===== src/rtl/chunked_addsub.sv =====
// Multi-cycle WIDTH-bit adder/subtractor, CHUNK bits per clock, LSB slice first; done follows accept by N=WIDTH/CHUNK cycles.
// No backpressure: start is sampled only in IDLE, so one result every N+2 cycles at most; all outputs registered.
module chunked_addsub #(
  parameter int WIDTH = 16,
  parameter int CHUNK = 4
) (
  input  logic             clk,
  input  logic             rst_n,
  input  logic             start,
  input  logic             sub,
  input  logic [WIDTH-1:0] a,
  input  logic [WIDTH-1:0] b,
  input  logic             cin,
  output logic             busy,
  output logic             done,
  output logic [WIDTH-1:0] s,
  output logic             cout,
  output logic             ovf
);

  localparam int N  = WIDTH / CHUNK;
  localparam int KW = (N > 1) ? $clog2(N) : 1;

  if (CHUNK < 1 || CHUNK > WIDTH || (WIDTH % CHUNK) != 0) begin : g_param_check
    $error("chunked_addsub: WIDTH must be a positive multiple of CHUNK");
  end

  typedef enum logic [1:0] {
    IDLE = 2'd0,
    RUN  = 2'd1,
    DONE = 2'd2
  } state_t;

  state_t           state_q;
  logic [WIDTH-1:0] a_q;
  logic [WIDTH-1:0] b_q;
  logic [WIDTH-1:0] res_q;
  logic             carry_q;
  logic             sub_q;
  logic [KW-1:0]    k_q;
  logic             busy_q;
  logic             done_q;
  logic [WIDTH-1:0] s_q;
  logic             cout_q;
  logic             ovf_q;

  logic [CHUNK-1:0] sl_a;
  logic [CHUNK-1:0] sl_b;
  logic [CHUNK-1:0] sl_sum;
  logic             sl_c;
  logic [WIDTH-1:0] a_d;
  logic [WIDTH-1:0] b_d;
  logic [WIDTH-1:0] res_d;
  logic             last_slice;
  logic             ovf_d;

  // Operands shift right each cycle so the active slice always sits in the low CHUNK bits.
  assign sl_a = a_q[CHUNK-1:0];
  assign sl_b = b_q[CHUNK-1:0];
  assign {sl_c, sl_sum} = {1'b0, sl_a} + {1'b0, sl_b} + {{CHUNK{1'b0}}, carry_q};

  assign a_d   = a_q >> CHUNK;
  assign b_d   = b_q >> CHUNK;
  assign res_d = (res_q >> CHUNK) | (WIDTH'(sl_sum) << (WIDTH - CHUNK));

  assign last_slice = (k_q == KW'(N - 1));

  // In the top slice the operand sign bits are the MSBs of a and b'; overflow when they agree but the sum sign differs.
  assign ovf_d = (sl_a[CHUNK-1] == sl_b[CHUNK-1]) && (sl_sum[CHUNK-1] != sl_a[CHUNK-1]);

  always_ff @(posedge clk or negedge rst_n) begin
    if (!rst_n) begin
      state_q <= IDLE;
      a_q     <= '0;
      b_q     <= '0;
      res_q   <= '0;
      carry_q <= 1'b0;
      sub_q   <= 1'b0;
      k_q     <= '0;
      busy_q  <= 1'b0;
      done_q  <= 1'b0;
      s_q     <= '0;
      cout_q  <= 1'b0;
      ovf_q   <= 1'b0;
    end else begin
      done_q <= 1'b0;
      case (state_q)
        IDLE: begin
          if (start) begin
            a_q     <= a;
            b_q     <= sub ? ~b : b;
            carry_q <= sub ^ cin;
            sub_q   <= sub;
            k_q     <= '0;
            res_q   <= '0;
            busy_q  <= 1'b1;
            state_q <= RUN;
          end
        end
        RUN: begin
          a_q     <= a_d;
          b_q     <= b_d;
          res_q   <= res_d;
          carry_q <= sl_c;
          k_q     <= k_q + KW'(1);
          if (last_slice) begin
            state_q <= DONE;
            busy_q  <= 1'b0;
            done_q  <= 1'b1;
            s_q     <= res_d;
            cout_q  <= sl_c ^ sub_q;
            ovf_q   <= ovf_d;
          end
        end
        DONE: begin
          state_q <= IDLE;
        end
        default: begin
          state_q <= IDLE;
          busy_q  <= 1'b0;
        end
      endcase
    end
  end

  assign busy = busy_q;
  assign done = done_q;
  assign s    = s_q;
  assign cout = cout_q;
  assign ovf  = ovf_q;

endmodule


===== config.mk =====
export PLATFORM = ihp-sg13g2
export DESIGN_NAME = chunked_addsub
export DESIGN_NICKNAME = d
export VERILOG_FILES = /design/src/rtl/chunked_addsub.sv
export SDC_FILE = /design/constraint.sdc
export NUM_CORES = 1
export LEC_CHECK = 0
export BUFFER_PORTS_ARGS = -buffer_cell sg13g2_buf_1
export CAP_MARGIN = 20
export CORE_ASPECT_RATIO = 0.75
export CORE_MARGIN = 20
export CORE_UTILIZATION = 61
export DETAILED_ROUTE_END_ITERATION = 10
export PLACE_DENSITY = 0.88
export SLEW_MARGIN = 15
export SYNTH_ARGS = -nofsm -noshare
export SYNTH_HDL_FRONTEND = slang
export SYNTH_SLANG_ARGS = --single-unit

===== constraint.sdc =====
create_clock -name clk -period 1.5 [get_ports clk]
set_input_delay 0 -clock clk [delete_from_list [all_inputs] [get_ports clk]]
set_output_delay 0 -clock clk [all_outputs]
set_load 0.01 [all_outputs]

## Word level (Yosys, flattened, before mapping)

Cells that the tools add are included.

- Register bits after elaboration: 74
- Latch bits: 0
- Memory bits (writable): 0
- Memory bits (read-only): 0
- Input bits: 37
- Output and inout bits: 20
- Word-level logic and storage cells: 54
- Memories: 0

- Add/subtract/negate cells: 3
- Multiply operators: 0
- Div/mod/pow operators: 0
- Magnitude comparators: 0
- Eq/ne operators: 7
- Shift operators: 0
- Mux-type cells: 19
- Bitwise gates (word level): 5
- Reductions and logical operators: 8

Operators by type and width:

| cell | number |
|---|---|
| $pmux W16 S2 | 3 |
| $mux W16 | 4 |
| $not A16 Y16 | 1 |
| $or A12 B16 Y16 | 1 |
| $pmux W2 S2 | 2 |
| $reduce_and A2 Y1 | 4 |
| $mux W2 | 3 |
| $add A4 B4 Y5 | 1 |
| $add A5 B1 Y5 | 1 |
| $mux W1 | 5 |
| $eq A2 B2 Y1 const B | 2 |
| $ne A2 B2 Y1 const B | 2 |
| $pmux W1 S3 | 1 |
| $reduce_and A3 Y1 | 1 |
| $add A2 B1 Y2 const B | 1 |
| $eq A2 B1 Y1 const B | 1 |
| $logic_not A2 Y1 | 1 |
| $pmux W1 S2 | 1 |
| $reduce_bool A2 Y1 | 1 |
| $xor A1 B1 Y1 | 2 |
| $eq A1 B1 Y1 | 1 |
| $logic_and A1 B1 Y1 | 1 |
| $ne A1 B1 Y1 | 1 |
| $not A1 Y1 | 1 |

## Depth between registers and ports, before layout

Gate-level depths: netlist of run 1.

- Depth after elaboration: 4
- Mapped depth: 7
- Mapped depth without buffers: 6

## Worst setup path after synthesis of run 1

OpenSTA, ideal clock, no wires.

- Path kind: register to register
- From: register b_q[0]
- To: register ovf_q (netlist: ovf)
- Setup time: 0.122 ns
- Arrival time: 0.887 ns
- Path slack: 0.491 ns
- Cell stages (with the launch flop): 7
- Period minus slack after synthesis: 1.009 ns
- Path through: dfrbpq_1 a21oi_1 nor3_2 a221oi_1 nor2b_1 mux2_1 mux2_1

- Longest elaborated chain between the ends: 4

Ends and longest elaborated chain:

| what | RTL line | RTL |
|---|---|---|
| start, declared | 36 | `logic [WIDTH-1:0] b_q;` |
| start signal, assigned | 91 | `b_q <= sub ? ~b : b;` |
| $add A4 B4 Y5 | 60 | `assign {sl_c, sl_sum} = {1'b0, sl_a} + {1'b0, sl_b} + {{CHUNK{1'b0}}, carry_q};` |
| $add A5 B1 Y5 | 60 |  |
| $ne A1 B1 Y1 | 69 | `assign ovf_d = (sl_a[CHUNK-1] == sl_b[CHUNK-1]) && (sl_sum[CHUNK-1] != sl_a[CHUNK-1]);` |
| $logic_and A1 B1 Y1 | 69 |  |
| end signal, assigned | 112 | `ovf_q <= ovf_d;` |
| end, declared | 45 | `logic ovf_q;` |

No other way between the ends.
A chain may end at the register's enable or synchronous reset.

## Worst setup path after layout of run 1

- From: register state_q[0]
- To: register a_q[5]

- Longest elaborated chain between the ends: 3

Ends and longest elaborated chain:

| what | RTL line | RTL |
|---|---|---|
| start, declared | 34 | `state_t state_q;` |
| start signal, assigned | 73 | `state_q <= IDLE;` |
| start signal, assigned | 97 | `state_q <= RUN;` |
| start signal, assigned | 107 | `state_q <= DONE;` |
| $eq A2 B1 Y1 / $logic_not A2 Y1 (equally long branches) | 87 | `case (state_q)` |
| $reduce_bool A2 Y1 (no line) / $ne A2 B2 Y1 (equally long branches) | -- |  |
| $reduce_and A2 Y1 (no line) | -- |  |
| end signal, assigned | 74 | `a_q <= '0;` |
| end signal, assigned | 90 | `a_q <= a;` |
| end signal, assigned | 101 | `a_q <= a_d;` |
| end, declared | 35 | `logic [WIDTH-1:0] a_q;` |

Several ways; a longest one is shown, not always the timed one.

==> results of run 1 <==
==> registers in the layout, summed over array words and instances (netlist names) <==
register / flops
res_q: 12
k_q: 2
state_q: 2
done: 1
busy: 1
b_q: 16
s: 16
a_q: 16
ovf: 1
carry_q: 1
sub_q: 1
cout: 1
==> report_power, final <==
| group | switching, mW | internal, mW |
|---|---|---|
| clock | 0.501 | 0.822 |
| sequential | 0.370 | 3.69 |
| combinational | 1.23 | 0.983 |
| total | 2.10 | 5.49 |
==> Yosys cell counts, types with 2 or more instances <==
cell type / count
nor2b_1: 6
a21o_1: 7
dfrbpq_1: 70
nand2b_1: 2
nor2_1: 14
and2_1: 13
xor2_1: 4
buf_2: 3
inv_1: 25
a221oi_1: 3
or2_1: 4
buf_4: 2
mux2_1: 16
nand3_1: 3
buf_1: 12
a22oi_1: 29
nand2_1: 31
buf_8: 2
xnor2_1: 22
o21ai_1: 32
a21oi_1: 24
==> how the worst min path moves through the flow <==
stage / from / endpoint / cells after the start / slack [ps]
2_1_floorplan: rst_n / a_q[0] / 0 / 100
3_3_place_gp: a[14] / a_q[14] / 3 / 210
3_5_place_dp: a[12] / a_q[12] / 3 / 210
4_1_cts: b[0] / b_q[0] / 5 / 9
5_1_grt: cin / carry_q / 4 / 30
6_report: b[0] / b_q[0] / 5 / 30
==> cell families (layout without fill, tap and decap cells) <==
family	count (synthesis)	after routing	synth area share (%)
xor+xnor	26	26	6.25
buf+inv	46	180	5.71
flops	70	70	56.8
mux	16	16	4.81
simple gates	77	77	10.6
compound gates	95	95	15.8
==> metal layers <==
layer   part of all wire [%]  up-vias  track usage, %
Metal1                     -     1435               -
Metal2                    54     1287            22.7
Metal4                   3.8        0          0.0239
Metal5                     0        -               0
Metal3                    42       77            11.9
==> worst register-to-register path: stages, from the launching register on <==
cell and delay [ps]:
dfrbpq_1 220, buf_1 130, o21ai_1 130, buf_2 150, buf_1 130, buf_1 170, nand2_1 100, o21ai_1 60
==> repair_timing <==
action,4_1_cts,5_1_grt
hold buffers,32,0
endpoints found under the setup margin,0,0
endpoints found under the hold margin,35,0
==> through the flow <==
stage | instances | utilization [%] | hold slack [ps]
finish | 464 | 78.7 | 26.3
detailed placement | 405 | 68.5 | 210
global placement | 405 | 68.5 | 207
CTS | 464 | 78.7 | 8.78
floorplan | 330 | - | 97.0
global route | 464 | 78.7 | 32.5
==> final cells by class <==
type / count / area share [%]
multi-input cells: 214 / 30.2
inverters: 27 / 2.06
clock buffers: 17 / 5.22
clock inverters: 10 / 0.725
repair buffers: 126 / 16.1
flip-flops and latches: 70 / 45.7
==> run_results.csv, run 1 <==
group,metric,value,unit
outcome,outcome,"complete, but fails checks",
setup_path,cp.depth,7,
place,post_dp_cell_area,0.00654,mm^2
clocking,cts_resized,0,
final_layout,nFillCells,354,
setup_path,cp_cell_sequence,"buf_1 -> o21ai_1 -> buf_2 -> buf_1 -> buf_1 -> nand2_1 -> o21ai_1",
detailed_routing,metal2Wirelength,6280,um
setup_path,endpoint_kind,"flop",
final_layout,design_area,0.00750,mm^2
final_layout,final_common_cell,"buf_1",
setup_path,start_kind,"flop",
synthesis,synth_cell_types,27,
final_layout,layout_common_cells,"buf_1 (91), dfrbpq_1 (70), inv_1 (35)",
setup_path,reg2regPathDepth,7,
setup_path,critPathCapture,"a_q[5]",
synthesis,synth_seq_area_share,56.8,%
detailed_routing,wl_per_cell,24.9,um
detailed_routing,drc,0,
setup_path,path_buf_inv,4,
power,powerDensity,1010,mW/mm^2
die,ios,57,
worst_hold_path,holdCritPathClass,"input pin to flop",
detailed_routing,wl_metal3,4810,um
timing,tns,0,ps
setup_path,cp_slowest_cell,"dfrbpq_1",
grt,grt_max_degree,17,
grt,grt_antenna_before_repair,0,
setup_path,rrSetupSlack,280,ps
detailed_routing,vias_per_cell,6.03,
clocking,cts_tree,"done",
timing,finalHoldViolations,0,
timing,drv_fanout,1,
timing,skew,4.94,ps
timing,setup_ws,281,ps
place,io_buffers,56,
synthesis,synthFlopType,"dfrbpq_1",
setup_path,crit_family,"buffers and inverters",
setup_path,startpoint,"state_q[0]",
detailed_routing,drtPass1Iterations,4,
die,core_area,0.00954,mm^2
die,die_w,155,um
synthesis,syn_area,0.00604,mm^2
die,dieArea,0.0195,mm^2
outcome,violations,"fanout limit",
die,rows,22,
setup_path,cp.arrival,1420,ps
timing,slew_headroom,87.7,%
synthesis,ys_top_cells_by_area,"dfrbpq_1 (57%), xnor2_1 (5.3%), a22oi_1 (5.2%)",
clocking,cts_root_buf,"buf_4",
final_layout,syn_to_final_growth,24.3,%
place,place_ws,309,ps
grt,overflow,0,
setup_path,critPathMaxFanout,8,
grt,grtUsageTotal,8.31,%
timing,worst_slew_pin_slew,309,ps
final_layout,layout-drive-gt1-share,5.39,%
timing,setup-violations-final,0,
final_layout,final_nets,493,
clocking,htreeDepth,4,
place,dp.final_hpwl,8250,um
place,gp_congestion,0.508,
setup_path,cp_common_cell,"buf_1",
setup_path,worstSetupPathType,"flop to flop",
timing,slew_violations,0,
synthesis,synth_top_area_share,56.8,%
clocking,clock_latency,330,ps
power,p_total,7.59,mW
grt,grt_pass1_wl,18100,um
final_layout,diodes,0,
timing,period_needed,1220,ps
grt,grt_pass1_vias,2788,
final_layout,register_area,0.00343,mm^2
detailed_routing,drt-total-wl,11500,um
setup_path,cpPeakStageDelay,220,ps
detailed_routing,dr_wl_metal4,444,um
timing,max_freq,0.820,GHz
synthesis,postSynthAreaPerCell,18.3,um^2
flow_run,drv_cap,0,
detailed_routing,drt_iter0_drc,151,
detailed_routing,ant_nets,0,
setup_path,crit-reg2reg-launch,"state_q[0]",
synthesis,yosysTopAreaCell,"dfrbpq_1",
power,p_leak,189,nW
synthesis,synth-seq-cells,70,
synthesis,synthCells,330,
clocking,clk_path_buf_depth,2,
clocking,clock_sinks,70,
synthesis,syn_nets,367,
synthesis,yosys_warnings,1,
timing,finalCritPeriodShare,81.3,%
final_layout,multi_input_comb_area,0.00226,mm^2
die,die_y,126,um
die,nWellTaps,0,
setup_path,r2r_end,"a_q[5]",
detailed_routing,num_vias,2799,
setup_path,cp.required,1700,ps
die,start_util,63.3,%
timing,grt_setup_unrepaired,"false",
power,ir_drop,0.0125,V
clocking,clkTransAtPathRegs,30,ps
clocking,cts_setup_buffers,0,
clocking,cts_buffers,17,
Note: power is estimated with default switching activity, not from simulation.
==> run 2: changes to the inputs <==
--- a/config.mk
+++ b/config.mk
@@ -9,9 +9,9 @@
 export CAP_MARGIN = 20
 export CORE_ASPECT_RATIO = 0.75
 export CORE_MARGIN = 20
-export CORE_UTILIZATION = 61
+export CORE_UTILIZATION = 56
 export DETAILED_ROUTE_END_ITERATION = 10
-export PLACE_DENSITY = 0.88
+export PLACE_DENSITY = 0.81
 export SLEW_MARGIN = 15
 export SYNTH_ARGS = -nofsm -noshare
 export SYNTH_HDL_FRONTEND = slang
==> constraint.sdc (replaced) <==
create_clock -name clk -period 1.2 [get_ports clk]
set_input_delay 0 -clock clk [delete_from_list [all_inputs] [get_ports clk]]
set_output_delay 0 -clock clk [all_outputs]
set_load 0.01 [all_outputs]
==> run 2 against run 1 <==
Largest cell class unchanged; cell count grew 1.9%; via count increased by 0.54%; design area grew 1.5%; sequential cell count did not move; critical path depth down 1; largest power group unchanged; first-iteration DRC count up 25%; register-to-register slack worse by 210 ps; worst setup slack worse by 210 ps; the flow still finishes with violations (fanout limit); global-route usage fell by 0.70 points; total power rose by 26%; critical endpoint is now a_q[9]; non-clock buffer count up 9.
==> run_results.csv, run 2 (same netlist as run 1, synthesis figures left out) <==
group,metric,value,unit
outcome,outcome,"complete, but fails checks",
outcome,violations,"fanout limit",
setup_path,cp_slowest_cell,"dfrbpq_1",
place,place_ws,87.4,ps
timing,setup_ws,68.0,ps
setup_path,rrSetupSlack,70,ps
power,seqPwrFrac,52.5,%
place,gp_congestion,0.508,
final_layout,syn_to_final_growth,26.1,%
place,dp.final_hpwl,8390,um
place,io_buffers,56,
die,ios,57,
setup_path,critPathCapture,"a_q[9]",
power,p_leak,236,nW
flow_run,drv_cap,0,
timing,period_needed,1130,ps
clocking,htreeDepth,4,
clocking,clkTransAtPathRegs,30,ps
power,powerDensity,1260,mW/mm^2
timing,max_freq,0.883,GHz
timing,finalHoldViolations,0,
die,dieArea,0.0208,mm^2
grt,grtUsageTotal,7.61,%
die,core_area,0.0104,mm^2
final_layout,diodes,0,
timing,finalCritPeriodShare,94.3,%
place,post_dp_cell_area,0.00664,mm^2
power,p_int,6.96,mW
detailed_routing,ant_nets,0,
clocking,clock_latency,340,ps
detailed_routing,wl_per_cell,24.8,um
setup_path,crit-reg2reg-launch,"state_q[0]",
setup_path,critPathMaxFanout,8,
clocking,cts_buffers,17,
setup_path,startpoint,"state_q[0]",
timing,slew_violations,0,
clocking,cts_resized,0,
power,power_frac_clock,17.6,%
power,p_sw,2.64,mW
setup_path,cp.arrival,1330,ps
timing,grt_setup_unrepaired,"false",
detailed_routing,drt_iter0_drc,188,
setup_path,cp_cell_sequence,"nor2b_2 -> buf_1 -> buf_1 -> and2_1 -> a21oi_1 -> o21ai_1",
clocking,clock_sinks,70,
power,p_comb_share,29.9,%
detailed_routing,drt-total-wl,11700,um
grt,grt_pass1_vias,2846,
grt,overflow,0,
setup_path,cpPeakStageDelay,210,ps
detailed_routing,drc,0,
worst_hold_path,holdCritPathClass,"input pin to flop",
timing,hold_ws,27.8,ps
setup_path,r2r_end,"a_q[9]",
die,rows,23,
detailed_routing,drtPass1Iterations,4,
grt,grt_max_degree,17,
timing,skew,7.06,ps
detailed_routing,num_vias,2814,
timing,slew_headroom,86.3,%
final_layout,final_common_cell,"buf_1",
die,die_y,130,um
final_layout,final_nets,502,
die,die_w,160,um
grt,grt_antenna_before_repair,0,
setup_path,cp_common_cell,"buf_1",
clocking,clk_path_buf_depth,2,
setup_path,worstSetupPathType,"flop to flop",
setup_path,cp.required,1400,ps
die,start_util,58.1,%
clocking,cts_root_buf,"buf_4",
timing,worst_slew_pin_slew,343,ps
setup_path,reg2regPathDepth,6,
final_layout,layout-drive-gt1-share,6.34,%
detailed_routing,vias_per_cell,5.95,
timing,setup-violations-final,0,
timing,drv_fanout,1,
final_layout,layout_common_cells,"buf_1 (95), dfrbpq_1 (70), inv_1 (35)",
power,ir_drop,0.0210,V
grt,grt_pass1_wl,18100,um
die,nWellTaps,0,
setup_path,endpoint_kind,"flop",
power,switching_share,27.5,%
final_layout,design_area,0.00761,mm^2
setup_path,start_kind,"flop",
clocking,cts_tree,"done",
timing,tns,0,ps
run 2: changes by cell type in the layout (fill, tap and decap cells not counted):
| cell | change |
|---|---|
| buf_1 | +4 |
| buf_2 | +2 |
| buf_4 | +1 |
| buf_8 | +2 |
run 2: cell type report:
cell class | count | area (um^2)
Multi-Input combinational cell | 214 | 2260
Inverter | 27 | 154
Fill cell | 429 | 2780
Sequential cell | 70 | 3430
Timing Repair Buffer | 135 | 1320
Clock inverter | 10 | 54.4
Clock buffer | 17 | 392
run 2: worst min path at each step:
stage           from       to  slack, ps  depth (start not counted)
3_5_place_dp   a[10]  a_q[10]        210                          3
4_1_cts         b[7]   b_q[7]          8                          5
2_1_floorplan  rst_n   a_q[0]        100                          0
5_1_grt         b[0]   b_q[0]         30                          5
3_3_place_gp   a[13]  a_q[13]        200                          3
6_report        b[7]   b_q[7]         30                          5
run 2: repair_timing:
item                                    4_1_cts  5_1_grt
endpoints found under the setup margin        0        2
hold buffers                                 32        0
endpoints found under the hold margin        32        0
setup buffers                                 0        1
run 2: layer usage:
layer | global-route usage [%] | wire length (um)
Metal5 | 0 | 7
Metal4 | 0.0649 | 472
Metal3 | 11.3 | 4930
Metal2 | 20.1 | 6310
run 2: metrics by stage:
step / total power, mW / util [%] / std cells
after global routing: 10.1 / 73.3 / 473
after CTS: 9.58 / 73.2 / 472
after global placement: 7.68 / 63.9 / 413
after detailed placement: 7.83 / 63.9 / 413
final: 9.60 / 73.3 / 473
after floorplan: 6.91 / - / 330
run 2: worst max-delay path, delay by kind of cell (launching register included):
kind / cells / cell delay [ps]
buffers and inverters: 2 / 390
AO/OA/AOI/OAI: 2 / 140
AND/OR/NAND/NOR: 2 / 260
flip-flops: 1 / 210
run 2: power by group through the flow:
stage / clock [mW] / sequential [mW] / combinational, mW
4_1_cts: 1.70 / 5.03 / 2.85
2_1_floorplan: 0 / 5.01 / 1.91
3_5_place_dp: 0 / 5.06 / 2.77
6_report: 1.69 / 5.04 / 2.87
3_3_place_gp: 0 / 5.02 / 2.66
5_1_grt: 1.80 / 5.11 / 3.18
